### src/rtl/assoc_layer_learner.sv
// Associative layer: clears and learns a saturating class-to-class weight table,
// then answers recall queries with a one-column-per-cycle argmax scan.
module assoc_layer_learner #(
  parameter int NUM_CLASSES = 16,
  parameter int CLASS_W     = 4,
  parameter int WEIGHT_W    = 8
) (
  input  logic                clk,
  input  logic                reset,
  input  logic                assoc_learning_start,
  output logic                assoc_learning_done,
  input  logic                pair_valid,
  output logic                pair_ready,
  input  logic [CLASS_W-1:0]  key_class,
  input  logic [CLASS_W-1:0]  resp_class,
  input  logic                pair_last,
  input  logic                query_valid,
  output logic                query_ready,
  input  logic [CLASS_W-1:0]  query_class,
  output logic                result_valid,
  output logic [CLASS_W-1:0]  result_class,
  output logic [WEIGHT_W-1:0] result_weight,
  output logic                result_found
);

  typedef enum logic [2:0] {S_IDLE, S_CLEAR, S_LEARN, S_READY, S_SCAN} state_t;

  localparam logic [CLASS_W:0]    NC       = NUM_CLASSES[CLASS_W:0];
  localparam logic [CLASS_W-1:0]  LAST_IDX = CLASS_W'(NUM_CLASSES - 1);
  localparam logic [WEIGHT_W-1:0] W_MAX    = '1;

  state_t                state_q, state_d;
  logic [CLASS_W-1:0]    cnt_q, cnt_d;
  logic [CLASS_W-1:0]    query_q, query_d;
  logic [WEIGHT_W-1:0]   max_w_q, max_w_d;
  logic [CLASS_W-1:0]    max_c_q, max_c_d;
  logic                  found_q, found_d;
  logic                  res_valid_q, res_valid_d;
  logic [CLASS_W-1:0]    res_class_q, res_class_d;
  logic [WEIGHT_W-1:0]   res_weight_q, res_weight_d;
  logic                  res_found_q, res_found_d;

  logic [WEIGHT_W-1:0]   wt_q [NUM_CLASSES][NUM_CLASSES];

  logic                  cnt_last;
  logic                  pair_ok;
  logic                  clr_en;
  logic                  upd_en;
  logic [WEIGHT_W-1:0]   cur_w;

  assign cnt_last = (cnt_q == LAST_IDX);
  assign pair_ok  = (key_class != resp_class) &&
                    ({1'b0, key_class} < NC) && ({1'b0, resp_class} < NC);
  // Out-of-range query rows read as all-zero, so the scan reports not-found.
  assign cur_w    = ({1'b0, query_q} < NC) ? wt_q[query_q][cnt_q] : '0;

  always_comb begin
    state_d      = state_q;
    cnt_d        = cnt_q;
    query_d      = query_q;
    max_w_d      = max_w_q;
    max_c_d      = max_c_q;
    found_d      = found_q;
    res_valid_d  = 1'b0;
    res_class_d  = res_class_q;
    res_weight_d = res_weight_q;
    res_found_d  = res_found_q;
    clr_en       = 1'b0;
    upd_en       = 1'b0;
    case (state_q)
      S_IDLE: begin
        if (assoc_learning_start) begin
          state_d = S_CLEAR;
          cnt_d   = '0;
        end
      end
      S_CLEAR: begin
        clr_en = 1'b1;
        if (cnt_last) begin
          state_d = S_LEARN;
          cnt_d   = '0;
        end else begin
          cnt_d = cnt_q + 1'b1;
        end
      end
      S_LEARN: begin
        if (pair_valid) begin
          upd_en = pair_ok;
          if (pair_last) state_d = S_READY;
        end
      end
      S_READY: begin
        if (assoc_learning_start) begin
          state_d = S_CLEAR;
          cnt_d   = '0;
        end else if (query_valid) begin
          state_d = S_SCAN;
          cnt_d   = '0;
          query_d = query_class;
          max_w_d = '0;
          max_c_d = '0;
          found_d = 1'b0;
        end
      end
      S_SCAN: begin
        // Strict compare keeps the lowest column on ties.
        if (cur_w > max_w_q) begin
          max_w_d = cur_w;
          max_c_d = cnt_q;
          found_d = 1'b1;
        end
        if (cnt_last) begin
          state_d      = S_READY;
          res_valid_d  = 1'b1;
          res_class_d  = max_c_d;
          res_weight_d = max_w_d;
          res_found_d  = found_d;
        end else begin
          cnt_d = cnt_q + 1'b1;
        end
      end
      default: state_d = S_IDLE;
    endcase
  end

  always_ff @(posedge clk) begin
    if (reset) begin
      state_q      <= S_IDLE;
      cnt_q        <= '0;
      query_q      <= '0;
      max_w_q      <= '0;
      max_c_q      <= '0;
      found_q      <= 1'b0;
      res_valid_q  <= 1'b0;
      res_class_q  <= '0;
      res_weight_q <= '0;
      res_found_q  <= 1'b0;
    end else begin
      state_q      <= state_d;
      cnt_q        <= cnt_d;
      query_q      <= query_d;
      max_w_q      <= max_w_d;
      max_c_q      <= max_c_d;
      found_q      <= found_d;
      res_valid_q  <= res_valid_d;
      res_class_q  <= res_class_d;
      res_weight_q <= res_weight_d;
      res_found_q  <= res_found_d;
    end
  end

  // Table storage survives reset; only CLEAR wipes it.
  always_ff @(posedge clk) begin
    if (!reset && clr_en) begin
      for (int i = 0; i < NUM_CLASSES; i++) wt_q[cnt_q][i] <= '0;
    end else if (!reset && upd_en && (wt_q[key_class][resp_class] != W_MAX)) begin
      wt_q[key_class][resp_class] <= wt_q[key_class][resp_class] + 1'b1;
    end
  end

  assign assoc_learning_done = (state_q == S_READY);
  assign query_ready         = (state_q == S_READY);
  assign pair_ready          = (state_q == S_LEARN);
  assign result_valid        = res_valid_q;
  assign result_class        = res_class_q;
  assign result_weight       = res_weight_q;
  assign result_found        = res_found_q;

endmodule

### config.mk
export PLATFORM = asap7
export DESIGN_NAME = assoc_layer_learner
export DESIGN_NICKNAME = d
export VERILOG_FILES = /design/src/rtl/assoc_layer_learner.sv
export SDC_FILE = /design/constraint.sdc
export NUM_CORES = 2
export LEC_CHECK = 0
export BUFFER_PORTS_ARGS = -buffer_cell BUFx2_ASAP7_75t_R
export CAP_MARGIN = 20
export CORE_UTILIZATION = 45
export CORNER = BC
export DETAILED_ROUTE_END_ITERATION = 8
export MAX_ROUTING_LAYER = M5
export REMOVE_ABC_BUFFERS = 1
export SLEW_MARGIN = 30
export SYNTH_ARGS = -nofsm -noshare
export SYNTH_HDL_FRONTEND = slang
export SYNTH_SLANG_ARGS = --single-unit
### constraint.sdc
# times in ps, capacitances in fF
create_clock -name clk -period 836 [get_ports clk]
set_clock_uncertainty 15 [all_clocks]
set_input_delay 41.8 -clock clk [delete_from_list [all_inputs] [get_ports clk]]
set_output_delay 41.8 -clock clk [all_outputs]
set_load 5 [all_outputs]
### After elaboration in Yosys (flattened, before gate mapping)

Memories as Yosys holds them, arrays and structs flattened. A register that Yosys moved wholly into a read port is not among the register bits.
Index checks and enable logic that the tools add are counted.

* mux-type cells: 47
* bitwise gates (word level): 4
* reductions and logical operators: 15
* eq/ne operators: 16
* $lt $le $gt $ge: 4
* add/subtract/negate cells: 2

Operators by type and width (number)
* 128-bit two-way mux: 3
* 128-bit OR reduction: 1
* 8-bit binary-select mux with 4-bit select: 2
* 8-bit two-way mux: 8
* 4-bit two-way mux: 10
* 8-bit demux with 4-bit select: 1
* 3-bit two-way mux: 7
* 4-bit case mux with 4 select lines: 1
* 8-bit case mux with 2 select lines: 1
* 3-bit case mux with 5 select lines: 1
* 2-bit != test (second input constant): 6
* 1-bit two-way mux: 11
* 5-bit greater-or-equal comparator (second input constant): 2
* 4-bit inverter with 5-bit output: 2
* 8-bit by 1-bit adder with 8-bit output (second input constant): 1
* 8-bit > comparator: 1
* 8-bit != test (second input constant): 1
* 4-bit case mux with 2 select lines: 1
* 3-bit by 2-bit equality test with 1-bit output (second input constant): 2
* 3-bit AND reduction: 2
* 6-bit AND reduction: 1
* 5-bit by 1-bit < comparator with 1-bit output (second input constant): 1
* 4-bit by 1-bit adder with 4-bit output (second input constant): 1
* 4-bit equality test (second input constant): 1
* other kinds (15): 20

* bits in writable memories: 2048
* memories kept: 1
* flip-flop bits (word level): 38
* output and inout port bits: 17
* input bits: 18

Memories
* wt_q: depth 16, bits a word 128, rd ports 2, clocked after Yosys merged registers in 1, write ports 1, line 43 `logic [WEIGHT_W-1:0] wt_q [NUM_CLASSES][NUM_CLASSES];`

### Longest topological paths before layout

* depth in word-level cells: 11
* gate-level depth with buffers: 23
* gate-level depth less buffers: 13

### Worst setup path before layout

No wires, ideal clock.

* path kind: input-to-reg
* start: input key_class[0]
* end: memory wt_q[0][39] (netlist bit)
* path buffers: 7
* required time: 805.9 ps
* setup slack: 350.3 ps
* stages on the path: 20
* data arrival time: 455.7 ps
* cells stage by stage: BUFx6f > BUFx3 > BUFx2 > BUFx2 > OR2x2 > OA211x2 > AOI21x1 > AND3x1 > AOI211x1 > OA33x2 > AND4x1 > AO21x1 > OR5x1 > OA211x2 > BUFx3 > BUFx2 > AO211x2 > BUFx4f > NAND2x1 > OA21x2

* longest elaborated chain between the ends: 11

Ends and longest elaborated chain
* from (decl): line 14 `input logic [CLASS_W-1:0] key_class,`
* memory 16 x 128 bit
* 8-bit binary-select mux with 4-bit select: line 156, 157
* 8-bit two-way mux (implied by the code) (2 in a row): line 156, 157
* 8-bit != test: line 156 `end else if (!reset && upd_en && (wt_q[key_class][resp_class] != W_MAX)) begin`
* 1-bit logical AND: line 156
* 1-bit two-way mux: line 156
* 1-bit two-way mux: line 154 `if (!reset && clr_en) begin`
* 128-bit two-way mux (implied by the code): line 157 `wt_q[key_class][resp_class] <= wt_q[key_class][resp_class] + 1'b1;`
* 128-bit OR reduction (no line)
* 128-bit two-way mux (no line) / 4-bit two-way mux (equally long branches)
* to (decl): line 43

Several ways; a longest one is shown, not always the timed one. The select of a mux whose other input is x is not followed.

### Final worst setup path

* start: input key_class[1]
* end: memory wt_q[7][69] (netlist bit)

Same word-level chain as after synthesis.

==> reports/qor.yml <==
status: "completed"
highest_layer: "M5"
synth-main-ff-cell: "DFFHQNx1"
cts-buffers-inserted: 117
routed_wire_length_per_instance_um: 4.34
drive_gt1_frac: 0.283
avgSynthCellArea_um2: 0.122
stdcell_count: 14900
drc: 0
grtUsageTotal: 0.224
min_period_ps: 746
vias_per_cell: 9.96
slowest_stage: "NOR2x1"
max_freq_mhz: 1340
grt_pass1_wl_um: 87400
num_vias: 148000
fp.coreArea_um2: 4000
io-pin-count: 35
htreeDepth: 3
synthTopCellsByArea: "DFFHQNx1, OAI21x1, OR3x1"
cts_tree: "done"
p_leak_nw: 1380
synthArstFlopShare: 0
cp_cell_sequence: "BUFx4, INVx3, AND2x4, BUFx6f, OA211x2, OR4x1, NAND3x1, AO33x2, OR4x1, OA31x2, AND4x1, AO21x1, AOI21x1, BUFx6f, NOR2x1, NOR2x1"
die-area_um2: 4270
cts_sinks: 2090
dr.first_iter.drc_count: 3927
cp-end-kind: "register"
firstDrtPassIters: 6
syn_to_final_growth_pct: 2.24
crit_buf_inv: 4
clockBufferDepth: 4
start_util: 0.452
slew_headroom: 0.294
irDropWorstVdd_uv: 2900
wl_m3_um: 31100
die_w_um: 65.4
min_path_type: "register to register"
syn-cell-area_um2: 1810
startpoint_type: "input pin"
grt_max_degree: 108
wl_m4_um: 8450
setup_viol: 0
worst_pin_slew_ps: 226
dp.cells: 14600
cts_resized: 0
dpl.hpwl_um: 42100
ys_types: 48
slew_viol_final: 0
synth_top_area_cell: "DFFHQNx1"
power_density_nw_per_um2: 5370
yosys.area.top_type_share: 0.337
hold_violations: 0
root_buffer: "BUFx16f"
required_ps: 914
crit_family: "simple AND/OR/NAND/NOR gates"
seq_area_frac_synth: 0.337
clk_pin_slew_ps: 13
gp_congestion: 0.700
maxCapViolCount: 0
rows: 234
postCtsSetupBuffers: 0
ant_nets: 0
fin_nets: 14100
ys_ff_latch: 2090
num_antenna_cells: 0
hold_ws_ps: 20.0
m2_length_um: 23900
critical_path.max_stage_delay_ps: 73
insertion_delay_ps: 112
min_period_over_period: 0.893
crit_arrival_ps: 824
critPathKind: "input pin to register"
die_h_um: 65.4
critPathMaxFanout: 54
syn_inst: 14800
rsz0062_at_grt: "no"
first_global_vias: 117000
yosys_warnings: 1
wl_um: 64500
portBuffers: 34
overflow: 0
## cells in the final DEF, fill, tap and decap left out, types with 28 or more instances in the layout
master	n
AO222x2	45
AO32x1	28
DFFHQNx1	2086
NOR2x1	487
OR3x1	1902
AO22x1	301
AOI211x1	36
AO221x1	76
AND2x2	1182
NOR2x2	131
INVx1	823
OA21x2	420
OA211x2	994
AOI21x1	218
AO211x2	39
AO33x2	29
AND3x1	147
NAND3x1	32
OR4x1	163
NAND2x1	815
BUFx2	107
BUFx3	326
BUFx24	115
OAI21x1	1447
OR2x2	256
BUFx6f	176
AO21x1	1484
AND4x1	31
## layer usage
layer  GRT usage  vias to the layer above
M3         0.353                    12200
M1             -                    50400
M7             -                        -
M2         0.423                    84800
M4        0.0441                      691
M6             -                        0
M5        0.0164                        0
## worst register-to-register path: cells and delay by family, from the launching register on
family | cells | stage delay, ps
AO/OA/AOI/OAI | 4 | 188
buffers and inverters | 1 | 93
flip-flops | 1 | 77
AND/OR/NAND/NOR | 8 | 306
## kinds of logic (layout without fill, tap and decap cells)
logic type	count (synthesis)	in the layout	share of synthesized area
compound gates	5210	5210	0.320
buf+inv	2315	1657	0.0826
fa+ha+maj	1	1	0.0000726
simple gates	5187	5187	0.259
flops	2090	2090	0.337
xor+xnor	12	12	0.00107
## report_power, final
group / total [mW] / switching [mW] / internal [mW]
Sequential: 4.64 / 0.332 / 4.30
Clock: 3.68 / 1.49 / 2.19
Combinational: 1.60 / 0.832 / 0.767
Total: 9.92 / 2.65 / 7.26
## final timing paths
check,from,end,slack (ps),cells past startpoint
min reg2reg,wt_q[11][4],wt_q[11][4],20,1
max,key_class[1],wt_q[7][69],90,16
min,wt_q[11][4],wt_q[11][4],20,1
max reg2reg,register,max_w_q[3],150,13
## registers in the layout (all words and copies together) (netlist names), named ones only
| register | cells |
|---|---|
| wt_q | 2048 |
| max_w_q | 8 |
| result_weight | 8 |
| cnt_q | 4 |
| max_c_q | 4 |
| query_q | 4 |
| result_class | 4 |
| state_q | 3 |
| found_q | 1 |
| result_found | 1 |
| result_valid | 1 |
## through the flow
| step | utilization | instance area, um^2 | power [mW] | setup slack, ps | setup TNS (ps) |
|---|---|---|---|---|---|
| 2_1_floorplan | - | 1690 | 5.96 | -14561 | -1541360 |
| 3_3_place_gp | 0.443 | 1770 | 6.31 | 28.3 | 0 |
| 3_5_place_dp | 0.444 | 1770 | 6.32 | 54.4 | 0 |
| 4_1_cts | 0.461 | 1840 | 9.86 | 175 | 0 |
| 5_1_grt | 0.462 | 1850 | 10.1 | 103 | 0 |
| 6_report | 0.462 | 1850 | 9.92 | 89.8 | 0 |
## what timing repair did
| action | in CTS | in global routing |
|---|---|---|
| endpoints found under the setup margin | 0 | 0 |
| hold buffers | 62 | 0 |
| hold endpoints to repair | 35 | 0 |
## Yosys cell counts (32+ instances only)
cell      number
OA21x2       420
DFFHQNx1    2090
AO221x1       76
NOR2x2       129
OAI21x1     1447
AND3x1       147
INVx1        828
AO21x1      1484
AOI21x1      218
OR2x2        258
AO22x1       301
OA211x2      994
AO211x2       39
NAND3x1       32
OR4x1        163
BUFx2       1286
NOR2x1       489
AND2x2      1189
AO222x2       45
BUFx3        159
OR3x1       1905
AOI211x1      36
NAND2x1      819
## cell type report
type	instances	area, um^2
clock buffers	179	61.0
clock inverters	30	3.09
fillers	20300	2150
inverters	831	36.7
multi-input cells	10400	1050
flip-flops and latches	2090	610
well taps	704	20.5
repair buffers	617	67.4
No activity file was read; power rests on OpenSTA's default activity.
